===== config.mk =====
export PLATFORM = ihp-sg13g2
export DESIGN_NAME = fill_seal_line
export DESIGN_NICKNAME = d
export VERILOG_FILES = /design/src/rtl/fill_seal_pkg.sv /design/src/rtl/fill_lane.sv /design/src/rtl/fill_seal_line.sv
export SDC_FILE = /design/constraint.sdc
export NUM_CORES = 1
export LEC_CHECK = 0
export BUFFER_PORTS_ARGS = -buffer_cell sg13g2_buf_1
export CORE_UTILIZATION = 30
export DETAILED_ROUTE_END_ITERATION = 7
export SYNTH_ARGS = -nofsm -noshare
export SYNTH_HDL_FRONTEND = slang
export SYNTH_SLANG_ARGS = --single-unit

===== constraint.sdc =====
create_clock -name clk -period 1.4 [get_ports clk]
set_input_delay 0.21 -clock clk [delete_from_list [all_inputs] [get_ports clk]]
set_output_delay 0.21 -clock clk [all_outputs]
set_load 0.03 [all_outputs]

===== src/rtl/fill_seal_pkg.sv =====
// Shared types and helpers for the fill/seal line.
// Holds the lane and sealer state codes plus the saturating increment.
package fill_seal_pkg;

    typedef enum logic [2:0] {
        L_IDLE = 3'd0,
        L_FILL = 3'd1,
        L_FULL = 3'd2,
        L_SEAL = 3'd3
    } lane_state_e;

    typedef enum logic [2:0] {
        S_IDLE  = 3'd0,
        S_SEAL  = 3'd1,
        S_CHECK = 3'd2
    } seal_state_e;

    // Increment v, holding at maxv instead of wrapping.
    function automatic logic [31:0] sat_inc(
        input logic [31:0] v,
        input logic [31:0] maxv
    );
        return (v >= maxv) ? v : v + 32'd1;
    endfunction

endpackage


===== src/rtl/fill_lane.sv =====
// One Moore filler lane: idle -> fill (timed) -> full -> seal -> idle.
// Ports: clk_i, rst_ni, start_i, grant_i, release_i / full_o, llenando_o, state_o.
module fill_lane
    import fill_seal_pkg::*;
#(
    parameter int FILL_CYCLES = 8
) (
    input  logic       clk_i,
    input  logic       rst_ni,
    input  logic       start_i,
    input  logic       grant_i,
    input  logic       release_i,
    output logic       full_o,
    output logic       llenando_o,
    output logic [2:0] state_o
);

    localparam int FW = (FILL_CYCLES > 1) ? $clog2(FILL_CYCLES) : 1;

    lane_state_e   state_q;
    logic [FW-1:0] cnt_q;
    logic          fill_q;

    always_ff @(posedge clk_i or negedge rst_ni) begin
        if (!rst_ni) begin
            state_q <= L_IDLE;
            cnt_q   <= '0;
            fill_q  <= 1'b0;
        end else begin
            unique case (state_q)
                L_IDLE: begin
                    if (start_i) begin
                        state_q <= L_FILL;
                        cnt_q   <= FW'(FILL_CYCLES - 1);
                        fill_q  <= 1'b1;
                    end
                end
                L_FILL: begin
                    if (cnt_q == '0) begin
                        state_q <= L_FULL;
                        fill_q  <= 1'b0;
                    end else begin
                        cnt_q <= cnt_q - FW'(1);
                    end
                end
                L_FULL: begin
                    if (grant_i) state_q <= L_SEAL;
                end
                L_SEAL: begin
                    if (release_i) state_q <= L_IDLE;
                end
                default: begin
                    state_q <= L_IDLE;
                    fill_q  <= 1'b0;
                end
            endcase
        end
    end

    assign full_o     = (state_q == L_FULL);
    assign llenando_o = fill_q;
    assign state_o    = state_q;

endmodule


===== src/rtl/fill_seal_line.sv =====
// N filler lanes sharing one Mealy sealer via a round-robin arbiter,
// with timed seal, bounded re-seal retries and saturating counters.
// Inputs: clk, rst (async, active-low), startfill[N], productook.
// Outputs: llenando[N], sellando, seal_lane, LED, reject, good_count,
//          reject_count, state_filler[3N], state_sealer.
module fill_seal_line
    import fill_seal_pkg::*;
#(
    parameter int N_LANES     = 2,
    parameter int FILL_CYCLES = 8,
    parameter int SEAL_CYCLES = 4,
    parameter int MAX_RETRY   = 2,
    parameter int CNT_W       = 8,
    localparam int LW = (N_LANES > 1) ? $clog2(N_LANES) : 1
) (
    input  logic                 clk,
    input  logic                 rst,
    input  logic [N_LANES-1:0]   startfill,
    input  logic                 productook,
    output logic [N_LANES-1:0]   llenando,
    output logic                 sellando,
    output logic [LW-1:0]        seal_lane,
    output logic                 LED,
    output logic                 reject,
    output logic [CNT_W-1:0]     good_count,
    output logic [CNT_W-1:0]     reject_count,
    output logic [3*N_LANES-1:0] state_filler,
    output logic [2:0]           state_sealer
);

    localparam int SW = (SEAL_CYCLES > 1) ? $clog2(SEAL_CYCLES) : 1;
    localparam logic [31:0] CNT_MAX = 32'((64'd1 << CNT_W) - 64'd1);

    seal_state_e      sstate_q;
    logic [SW-1:0]    scnt_q;
    logic [2:0]       retry_q;
    logic [LW-1:0]    rr_q;
    logic [LW-1:0]    lane_q;
    logic             sellando_q;
    logic [CNT_W-1:0] good_q;
    logic [CNT_W-1:0] rej_q;

    logic [N_LANES-1:0] full;
    logic [N_LANES-1:0] grant;
    logic [N_LANES-1:0] rel;

    logic          any_full;
    logic [LW-1:0] gnt_idx;
    logic [LW-1:0] rr_d;
    logic          gnt_fire;
    logic          chk;
    logic          last_try;
    logic          rel_fire;
    logic [CNT_W-1:0] good_d;
    logic [CNT_W-1:0] rej_d;
    int            idx;

    // First full lane at or after rr_q, wrapping around.
    always_comb begin
        any_full = 1'b0;
        gnt_idx  = '0;
        idx      = 0;
        for (int k = 0; k < N_LANES; k++) begin
            idx = (int'(rr_q) + k) % N_LANES;
            if (!any_full && full[LW'(idx)]) begin
                any_full = 1'b1;
                gnt_idx  = LW'(idx);
            end
        end
    end

    assign rr_d     = (gnt_idx == LW'(N_LANES - 1)) ? '0 : gnt_idx + LW'(1);
    assign gnt_fire = (sstate_q == S_IDLE) && any_full;
    assign chk      = (sstate_q == S_CHECK);
    assign last_try = (retry_q == 3'(MAX_RETRY));
    assign rel_fire = chk && (productook || last_try);
    assign good_d   = CNT_W'(sat_inc(32'(good_q), CNT_MAX));
    assign rej_d    = CNT_W'(sat_inc(32'(rej_q), CNT_MAX));

    for (genvar i = 0; i < N_LANES; i++) begin : g_lane
        assign grant[i] = gnt_fire && (gnt_idx == LW'(i));
        assign rel[i]   = rel_fire && (lane_q == LW'(i));

        fill_lane #(
            .FILL_CYCLES(FILL_CYCLES)
        ) u_lane (
            .clk_i     (clk),
            .rst_ni    (rst),
            .start_i   (startfill[i]),
            .grant_i   (grant[i]),
            .release_i (rel[i]),
            .full_o    (full[i]),
            .llenando_o(llenando[i]),
            .state_o   (state_filler[3*i +: 3])
        );
    end

    always_ff @(posedge clk or negedge rst) begin
        if (!rst) begin
            sstate_q   <= S_IDLE;
            scnt_q     <= '0;
            retry_q    <= '0;
            rr_q       <= '0;
            lane_q     <= '0;
            sellando_q <= 1'b0;
            good_q     <= '0;
            rej_q      <= '0;
        end else begin
            unique case (sstate_q)
                S_IDLE: begin
                    if (any_full) begin
                        sstate_q   <= S_SEAL;
                        lane_q     <= gnt_idx;
                        rr_q       <= rr_d;
                        scnt_q     <= SW'(SEAL_CYCLES - 1);
                        retry_q    <= '0;
                        sellando_q <= 1'b1;
                    end
                end
                S_SEAL: begin
                    if (scnt_q == '0) begin
                        sstate_q   <= S_CHECK;
                        sellando_q <= 1'b0;
                    end else begin
                        scnt_q <= scnt_q - SW'(1);
                    end
                end
                S_CHECK: begin
                    if (productook) begin
                        good_q   <= good_d;
                        lane_q   <= '0;
                        sstate_q <= S_IDLE;
                    end else if (!last_try) begin
                        retry_q    <= retry_q + 3'd1;
                        scnt_q     <= SW'(SEAL_CYCLES - 1);
                        sellando_q <= 1'b1;
                        sstate_q   <= S_SEAL;
                    end else begin
                        rej_q    <= rej_d;
                        lane_q   <= '0;
                        sstate_q <= S_IDLE;
                    end
                end
                default: begin
                    sstate_q   <= S_IDLE;
                    sellando_q <= 1'b0;
                    lane_q     <= '0;
                end
            endcase
        end
    end

    // Verdict pulses are Mealy: valid only during the single check cycle.
    assign LED          = chk && productook;
    assign reject       = chk && !productook && last_try;
    assign sellando     = sellando_q;
    assign seal_lane    = lane_q;
    assign good_count   = good_q;
    assign reject_count = rej_q;
    assign state_sealer = sstate_q;

endmodule


==> results of run 1 <==
==> layout by cell type (no fill, tap or decap) <==
| cell type | Yosys | routed |
|---|---|---|
| nand4_1 | 7 | 7 |
| a21oi_1 | 9 | 9 |
| inv_1 | 22 | 24 |
| buf_1 | 6 | 42 |
| nor2b_1 | 4 | 4 |
| nor2_2 | 1 | 1 |
| nor2b_2 | 2 | 2 |
| a221oi_1 | 1 | 1 |
| nand2b_1 | 6 | 6 |
| mux2_1 | 7 | 7 |
| nand2_1 | 13 | 13 |
| nand3b_1 | 3 | 3 |
| nor3_2 | 1 | 1 |
| buf_4 | 0 | 9 |
| a21o_1 | 2 | 2 |
| nor2_1 | 16 | 16 |
| and4_1 | 3 | 3 |
| or2_2 | 1 | 1 |
| xnor2_1 | 4 | 4 |
| tielo | 1 | 3 |
| nor3_1 | 9 | 9 |
| a22oi_1 | 4 | 4 |
| or2_1 | 4 | 4 |
| nand3_1 | 12 | 12 |
| nor4_1 | 1 | 1 |
| and2_1 | 4 | 4 |
| o21ai_1 | 26 | 26 |
| dfrbpq_1 | 38 | 38 |
==> registers in the layout, indices dropped and copies added, names as in the netlist <==
register                  cells
g_lane.u_lane.cnt_q           6
g_lane.u_lane.llenando_o      2
g_lane.u_lane.state_o         4
good_count                    8
reject_count                  8
retry_q                       3
rr_q                          1
scnt_q                        2
seal_lane                     1
sellando                      1
state_sealer                  2
==> metrics by stage <==
step / util / total power, uW / hold WS [ns] / setup WS (ns) / std cells
final: 0.3367 / 3511 / 0.2771 / 0.1129 / 256
after global routing: 0.3367 / 3731 / 0.2756 / 0.02840 / 256
after CTS: 0.3367 / 3540 / 0.2672 / 0.09928 / 256
after detailed placement: 0.3243 / 3051 / 0.2903 / 0.2628 / 245
after global placement: 0.3243 / 3024 / 0.2842 / 0.2613 / 245
after floorplan: - / 2816 / 0.2774 / 0.2479 / 212
==> area by class of cell <==
cell class | count | area share
clock inverters | 2 | 0.002841
flip-flops and latches | 38 | 0.4858
clock buffers | 9 | 0.03409
multi-input cells | 140 | 0.3608
tie cells | 3 | 0.005682
inverters | 22 | 0.03125
repair buffers | 42 | 0.07955
==> tightest hold or removal path: stages <==
cell,delay (ns)
buf_1,0.11
nor4_1,0.07
a21o_1,0.08
==> how the worst max path moves through the flow <==
stage	slack (ns)	from	cells past startpoint	end
after global routing	0.03	state_sealer[1]	3	reject
final	0.11	state_sealer[1]	3	reject
after global placement	0.26	productook	4	good_count[2]
after CTS	0.1	state_sealer[1]	3	reject
after floorplan	0.25	state_sealer[1]	5	reject_count[6]
after detailed placement	0.26	productook	4	good_count[2]
==> power by group <==
part	internal [uW]	switching [uW]
clock	239	246
sequential	1900	203
combinational	333	588
total	2470	1040
==> per-layer routing <==
layer | track usage | vias up | part of all wire
Metal1 | - | 840 | -
Metal4 | 0 | 0 | 0.013
Metal2 | 0.1076 | 669 | 0.55
Metal3 | 0.06474 | 29 | 0.44
Metal5 | 0 | - | 0
==> cell families (layout without fill, tap and decap cells) <==
family,Yosys count,count (layout),share of synthesized area
AOI/OAI and AO/OA,42,42,0.1150
DFF,38,38,0.5341
and+or+nand+nor,87,87,0.2285
other,1,3,0.002082
muxes,7,7,0.03644
xor gates and xnor gates,4,4,0.01666
buffers and inverters,31,75,0.06716
==> results.json, run 1 <==
{
  "slowest_stage": "and4_1",
  "yosysMostFrequentCell": "dfrbpq_1",
  "cpLargestDelayFamily": "simple AND/OR/NAND/NOR gates",
  "tightest_slew_ns": 0.2987,
  "cts_tree": "built",
  "finalHoldViolCount": 0,
  "min_delay_path_depth": 3,
  "cellLeakagePower_uw": 0.4837,
  "fanout_violations": 0,
  "routedWlPerCell_um": 22.55,
  "max_freq_mhz": 776.9,
  "period_minus_slack_ns": 1.287,
  "synth_warnings": 1,
  "cts.sinks": 38,
  "critPathRequiredTime_ns": 1.19,
  "multi_input_area_sq_um": 1383,
  "grt_setup_unrepaired": "false",
  "ir_drop_v": 0.005680,
  "synthFlopType": "dfrbpq_1",
  "critPathCaptureType": "output pin",
  "hold_class": "primary input to flop",
  "drtPass1Iterations": 4,
  "r2r_start": "state_sealer[1]",
  "htreeDepth": 3,
  "metal4_length_um": 76,
  "avgSynthCellArea_sq_um": 16.60,
  "post-route-cell-area_sq_um": 3832,
  "synth_area_sq_um": 3485,
  "drc": 0,
  "start_util": 0.3063,
  "final-max-slew-violation-count": 0,
  "skew_ns": 0.003589,
  "finalSetupViolations": 0,
  "synth_cells": 210,
  "synth_cell_types": 28,
  "via_per_inst": 6.008,
  "dpl_cell_area_sq_um": 3690,
  "yosys.area.top_type": "dfrbpq_1",
  "cts_buffer_depth": 2,
  "crit_type": "flop to output pin",
  "cts_made_buffers": 9,
  "path_max_fanout": 8,
  "worstSkewPairLatency_ns": 0.23,
  "whs_endpoint": "retry_q[0]",
  "grt_pass1_vias": 1555,
  "critPathBufInv": 1,
  "reg2regPathDepth": 4,
  "synth_top_cell_area_share": 0.5341,
  "cts_setup_buffers": 0,
  "p_per_area_nw_per_um2": 916.3,
  "min_period_over_period": 0.9194,
  "cts_hold_buf": 0,
  "grt_start_max_net_pins": 9,
  "synth_commonest_cells": "38 x dfrbpq_1, 26 x o21ai_1, 22 x inv_1",
  "status": "complete, no violations",
  "hold_start": "productook",
  "die_y_um": 142.8,
  "n_fill_cell": 761,
  "seq_area_frac_synth": 0.5341,
  "synth_seq_cells": 38,
  "rows": 28,
  "io_buffers": 32,
  "synth_area_leaders": "dfrbpq_1 53%, o21ai_1 6.8%, mux2_1 3.6%, inv_1 3.4%, nor2_1 3.3%",
  "diodes": 0,
  "r2r_end": "reject_count[6]",
  "slew_headroom": 0.8809,
  "grt_use_total": 0.04188,
  "seq_area_sq_um": 1862,
  "dpl.hpwl_um": 4416,
  "cap_violations": 0,
  "tap_cells": 0,
  "nets": 261,
  "root_buffer": "buf_4",
  "crit_path_cell_trace": "nor2b_2 -> and4_1 -> buf_1",
  "num_vias": 1538,
  "start_kind": "flop",
  "postRouteAntennaNets": 0,
  "wirelength_um": 5772,
  "die_w_um": 142.8,
  "grt_pass1_wl_um": 9439,
  "postCtsResizedCells": 0,
  "arrival_ns": 1.08,
  "antenna_found_initial": 0,
  "dieArea_sq_um": 20390,
  "route.metal3.wl_um": 2540,
  "core_area_sq_um": 11380,
  "wirelength_metal2_um": 3155,
  "finalSetupTns_ns": 0,
  "drive_gt1_frac": 0.05469,
  "areaGrowthSynthToFinish_pct": 9.943,
  "place_congestion": 0.4772,
  "cts.clk_slew.worst_paths_ns": 0.04,
  "gr-total-overflow": 0,
  "num_io_pins": 36,
  "rrSetupSlack_ns": 0.27,
  "slowest_delay_ns": 0.27,
  "drt_first_iter_violations": 83
}
Note: power is estimated with default switching activity, not from simulation.
==> inputs of run 2 (changes only) <==
--- a/config.mk
+++ b/config.mk
@@ -5,9 +5,9 @@
 export SDC_FILE = /design/constraint.sdc
 export NUM_CORES = 1
 export LEC_CHECK = 0
-export BUFFER_PORTS_ARGS = -buffer_cell sg13g2_buf_1
 export CORE_UTILIZATION = 30
 export DETAILED_ROUTE_END_ITERATION = 7
+export DONT_BUFFER_PORTS = 1
 export SYNTH_ARGS = -nofsm -noshare
 export SYNTH_HDL_FRONTEND = slang
 export SYNTH_SLANG_ARGS = --single-unit
==> results.json, run 2 (synthesis results as in run 1) <==
{
  "cts_setup_buffers": 0,
  "max_freq_mhz": 782.8,
  "pwr-share-seq": 0.648,
  "p_total_uw": 3434,
  "slowest_delay_ns": 0.27,
  "finalHoldViolCount": 0,
  "grt_setup_unrepaired": "false",
  "hold_class": "primary input to async pin",
  "switching_share": 0.2934,
  "dpl_cell_area_sq_um": 3451,
  "ir_drop_v": 0.004027,
  "cts_hold_buf": 0,
  "reg2regPathDepth": 4,
  "r2r_end": "reject_count[6]",
  "rrSetupSlack_ns": 0.26,
  "p_int_uw": 2426,
  "skew_ns": 0.004396,
  "postCtsResizedCells": 0,
  "cellLeakagePower_uw": 0.4982,
  "drc": 0,
  "die_y_um": 142.8,
  "cts_tree": "built",
  "slew_headroom": 0.8709,
  "final_cell_mix": "38 x dfrbpq_1, 26 x o21ai_1, 24 x inv_1",
  "crit_path_cell_trace": "nor2b_2 -> and4_1 -> buf_1",
  "min_period_over_period": 0.9125,
  "die_w_um": 142.8,
  "drtPass1Iterations": 4,
  "diodes": 0,
  "antenna_found_initial": 0,
  "dpl.hpwl_um": 4108,
  "r2r_start": "state_sealer[1]",
  "p_sw_uw": 1008,
  "dieArea_sq_um": 20390,
  "cts_made_buffers": 9,
  "fin_cells": 223,
  "arrival_ns": 1.07,
  "io_buffers": 0,
  "start_util": 0.3063,
  "nets": 228,
  "rows": 28,
  "metal4_length_um": 64,
  "p_per_area_nw_per_um2": 955.9,
  "cap_violations": 0,
  "grt_pass1_wl_um": 9079,
  "drt_first_iter_violations": 54,
  "route.metal3.wl_um": 2615,
  "via_per_inst": 6.484,
  "grt_start_max_net_pins": 39,
  "finalSetupViolations": 0,
  "top_layer": "Metal4",
  "critPathBufInv": 1,
  "wirelength_metal2_um": 2986,
  "path_depth": 3,
  "core_area_sq_um": 11380,
  "placedCellCount": 212,
  "root_buffer": "buf_4",
  "postRouteAntennaNets": 0,
  "slowest_stage": "and4_1",
  "path_max_fanout": 8,
  "crit_type": "flop to output pin",
  "final-max-slew-violation-count": 0,
  "post-route-cell-area_sq_um": 3593,
  "combPwrFrac": 0.209,
  "start_kind": "flop",
  "status": "complete, no violations",
  "num_io_pins": 36,
  "cts_buffer_depth": 2,
  "critPathRequiredTime_ns": 1.19,
  "period_minus_slack_ns": 1.277,
  "cpLargestDelayFamily": "simple AND/OR/NAND/NOR gates",
  "place_congestion": 0.4694,
  "crit_start": "state_sealer[1]",
  "tightest_slew_ns": 0.3238,
  "grt_pass1_vias": 1464,
  "power.clock.fraction": 0.143,
  "areaGrowthSynthToFinish_pct": 3.071,
  "finalSetupTns_ns": 0,
  "drive_gt1_frac": 0.06278,
  "tap_cells": 0,
  "final_core_util": 0.3157,
  "mostFrequentLayoutCell": "dfrbpq_1",
  "n_fill_cell": 758,
  "fanout_violations": 0,
  "critPathCaptureType": "output pin",
  "worstSkewPairLatency_ns": 0.23,
  "routedWlPerCell_um": 25.41,
  "cts.clk_slew.worst_paths_ns": 0.04,
  "crit_path_end": "reject",
  "num_vias": 1446,
  "htreeDepth": 3,
  "cts.sinks": 38,
  "grt_use_total": 0.04093,
  "wirelength_um": 5666,
  "gr-total-overflow": 0
}
## run 2: changes by cell type in the layout (fill, tap and decap cells not counted)
cell / change
buf_1: -33
## run 2: how the worst min path moves through the flow
stage                                   to  cells past startpoint
2_1_floorplan  g_lane[1].u_lane.llenando_o                      2
5_1_grt                    reject_count[5]                      0
3_3_place_gp                    retry_q[2]                      1
4_1_cts        g_lane[0].u_lane.llenando_o                      0
3_5_place_dp                    retry_q[2]                      1
6_report       g_lane[0].u_lane.llenando_o                      0
## run 2: metal layers
layer	up-vias	global-route usage
Metal1	765	-
Metal2	666	0.09715
Metal3	15	0.06950
Metal4	0	0
Metal5	-	0
## run 2: per-stage QoR
step | hold slack (ns) | worst slack (ns)
global route | 0.05704 | 0.01555
detailed placement | 0.3076 | 0.2641
finish | 0.07948 | 0.1225
CTS | 0.07974 | 0.09924
global placement | 0.2976 | 0.2899
floorplan | 0.2774 | 0.2479
## run 2: layout make-up
type | instances | area [sq um] | share of cell area
flip-flops and latches | 38 | 1862 | 0.5182
multi-input cells | 140 | 1383 | 0.3848
clock buffers | 9 | 130.6 | 0.03636
inverters | 22 | 119.8 | 0.03333
repair buffers | 9 | 65.32 | 0.01818
tie cells | 3 | 21.77 | 0.006061
clock inverters | 2 | 10.89 | 0.003030
## run 2: power groups by stage
stage          clock, uW  sequential (uW)  combinational [uW]
2_1_floorplan          0             2240                 581
3_3_place_gp           0             2240                 708
3_5_place_dp           0             2250                 722
4_1_cts              516             2230                 725
5_1_grt              558             2270                 821
6_report             490             2230                 719
==> inputs of run 3 (changes only) <==
--- a/config.mk
+++ b/config.mk
@@ -5,6 +5,7 @@
 export SDC_FILE = /design/constraint.sdc
 export NUM_CORES = 1
 export LEC_CHECK = 0
+export ABC_AREA = 1
 export CORE_UTILIZATION = 30
 export DETAILED_ROUTE_END_ITERATION = 7
 export DONT_BUFFER_PORTS = 1
==> results.json, run 3 <==
{
  "cts_tree": "built",
  "slowest_stage": "dfrbpq_2",
  "r2r_start": "reject_count[2]",
  "finalSetupViolations": 0,
  "r2r_end": "reject_count[1]",
  "num_io_pins": 36,
  "via_per_inst": 5.495,
  "crit_path_cell_trace": "inv_1 -> nor2_2 -> inv_1 -> nor2_2 -> buf_1",
  "ir_drop_v": 0.005848,
  "num_vias": 1533,
  "cts.clk_slew.worst_paths_ns": 0.04,
  "hold_slack_ns": 0.07853,
  "cts_made_buffers": 9,
  "avgSynthCellArea_sq_um": 14.32,
  "grt_setup_unrepaired": "false",
  "grt_use_total": 0.04469,
  "arrival_ns": 0.98,
  "routedWlPerCell_um": 22.13,
  "slowest_delay_ns": 0.25,
  "seq_area_frac_synth": 0.5264,
  "worstSkewPairLatency_ns": 0.23,
  "grt_pass1_wl_um": 10040,
  "period_minus_slack_ns": 1.187,
  "synth_cells": 247,
  "n_fill_cell": 778,
  "gr-total-overflow": 0,
  "grt_start_max_net_pins": 39,
  "finalSetupTns_ns": 0,
  "areaGrowthSynthToFinish_pct": 8.415,
  "yosys.area.top_type": "dfrbpq_1",
  "critPathRequiredTime_ns": 1.19,
  "drt_first_iter_violations": 60,
  "p_per_area_nw_per_um2": 993.0,
  "synth_cell_types": 21,
  "max_freq_mhz": 842.1,
  "dpl.hpwl_um": 4526,
  "path_max_fanout": 5,
  "root_buffer": "buf_4",
  "grt_pass1_vias": 1639,
  "drtPass1Iterations": 4,
  "die_w_um": 143.6,
  "dieArea_sq_um": 20610,
  "die_y_um": 143.6,
  "skew_ns": 0.002899,
  "mostFrequentLayoutCell": "nand2_1",
  "synth_area_sq_um": 3536,
  "slew_headroom": 0.9072,
  "synth_seq_cells": 38,
  "post-route-cell-area_sq_um": 3834,
  "start_kind": "flop",
  "reg2regPathDepth": 6,
  "hold_class": "primary input to async pin",
  "final-max-slew-violation-count": 0,
  "cts_buffer_depth": 2,
  "postRouteAntennaNets": 0,
  "min_period_over_period": 0.8482,
  "tap_cells": 0,
  "cts_hold_buf": 0,
  "synth_area_leaders": "dfrbpq_1 53%, nand2_1 13%, inv_1 5.8%, nor2_1 4.3%, nand3_1 4.1%",
  "synth_commonest_cells": "65 x nand2_1, 38 x dfrbpq_1, 38 x inv_1",
  "crit_type": "flop to output pin",
  "htreeDepth": 3,
  "core_area_sq_um": 11430,
  "start_util": 0.3094,
  "drive_gt1_frac": 0.06810,
  "dpl_cell_area_sq_um": 3652,
  "synth_top_cell_area_share": 0.5264,
  "place_congestion": 0.4648,
  "antenna_found_initial": 0,
  "p_total_uw": 3807,
  "critPathCaptureType": "output pin",
  "yosysMostFrequentCell": "nand2_1",
  "wirelength_um": 6175,
  "nets": 284,
  "synth_warnings": 1,
  "finalHoldViolCount": 0,
  "rows": 28,
  "drc": 0,
  "io_buffers": 0,
  "final_cell_mix": "65 x nand2_1, 40 x inv_1, 37 x dfrbpq_1",
  "tightest_slew_ns": 0.2327,
  "cellLeakagePower_uw": 0.4820,
  "rrSetupSlack_ns": 0.23,
  "diodes": 0,
  "cap_violations": 0,
  "status": "complete, no violations",
  "cts.sinks": 38,
  "fanout_violations": 0,
  "synthFlopType": "dfrbpq_1"
}
-- run 3: changes by cell type in the layout (fill, tap and decap cells not counted), moves of 6 or more --
cell	change
nand4_1	-6
nand2_1	+52
buf_1	+14
nor3_1	-6
o21ai_1	-10
mux2_1	-7
inv_1	+16
-- run 3: cells by family (layout without fill, tap and decap cells) --
group,after synthesis,after routing,share of synthesized area
simple gates,128,128,0.2909
xor+xnor,10,10,0.04105
other cells,1,3,0.002052
buf+inv,43,73,0.06876
compound gates,27,27,0.07078
flops,38,38,0.5264
-- run 3: worst max-delay path by stage --
| stage | startpoint | cells past startpoint | end |
|---|---|---|---|
| after floorplan | state_sealer[1] | 8 | reject_count[6] |
| after global placement | state_sealer[1] | 5 | LED |
| after detailed placement | state_sealer[1] | 7 | retry_q[2] |
| after CTS | state_sealer[1] | 5 | reject |
| after global routing | reject_count[2] | 6 | reject_count[2] |
| final | state_sealer[1] | 5 | LED |
-- run 3: critical path: cells and delay by family (launching register included) --
kind	cells	cell delay, ns
buffers and inverters	3	0.31
DFF	1	0.25
and+or+nand+nor	2	0.20
-- run 3: final cells by class --
cell class | instances | area (sq um) | area share
Clock inverter | 2 | 10.89 | 0.002840
Sequential cell | 38 | 1863 | 0.4860
Timing Repair Buffer | 24 | 176.0 | 0.04591
Multi-Input combinational cell | 165 | 1424 | 0.3715
Tie cell | 3 | 21.77 | 0.005679
Inverter | 38 | 206.8 | 0.05395
Clock buffer | 9 | 130.6 | 0.03407
-- run 3: what timing repair did --
action	in CTS	in global routing
resized for setup	2	0
pin swaps	0	2
setup buffers	0	5
setup endpoints to repair	2	2
-- run 3: metal layers --
layer,vias to the layer above,wire (um),GRT usage
Metal1,858,-,-
Metal3,12,2712,0.06976
Metal5,-,2,0
Metal2,661,3380,0.1140
Metal4,2,79,0
-- run 3: report_power, final --
group	internal, uW	switching (uW)
Clock	240	253
Combinational	381	731
Sequential	1980	224
-- run 3: metrics by stage --
stage,utilization,setup WS (ns),instances
after floorplan,-,0.2866,249
after global placement,0.3195,0.2666,263
after detailed placement,0.3195,0.2191,263
after CTS,0.3322,0.06651,274
after global routing,0.3354,0.06417,279
final,0.3354,0.2126,279
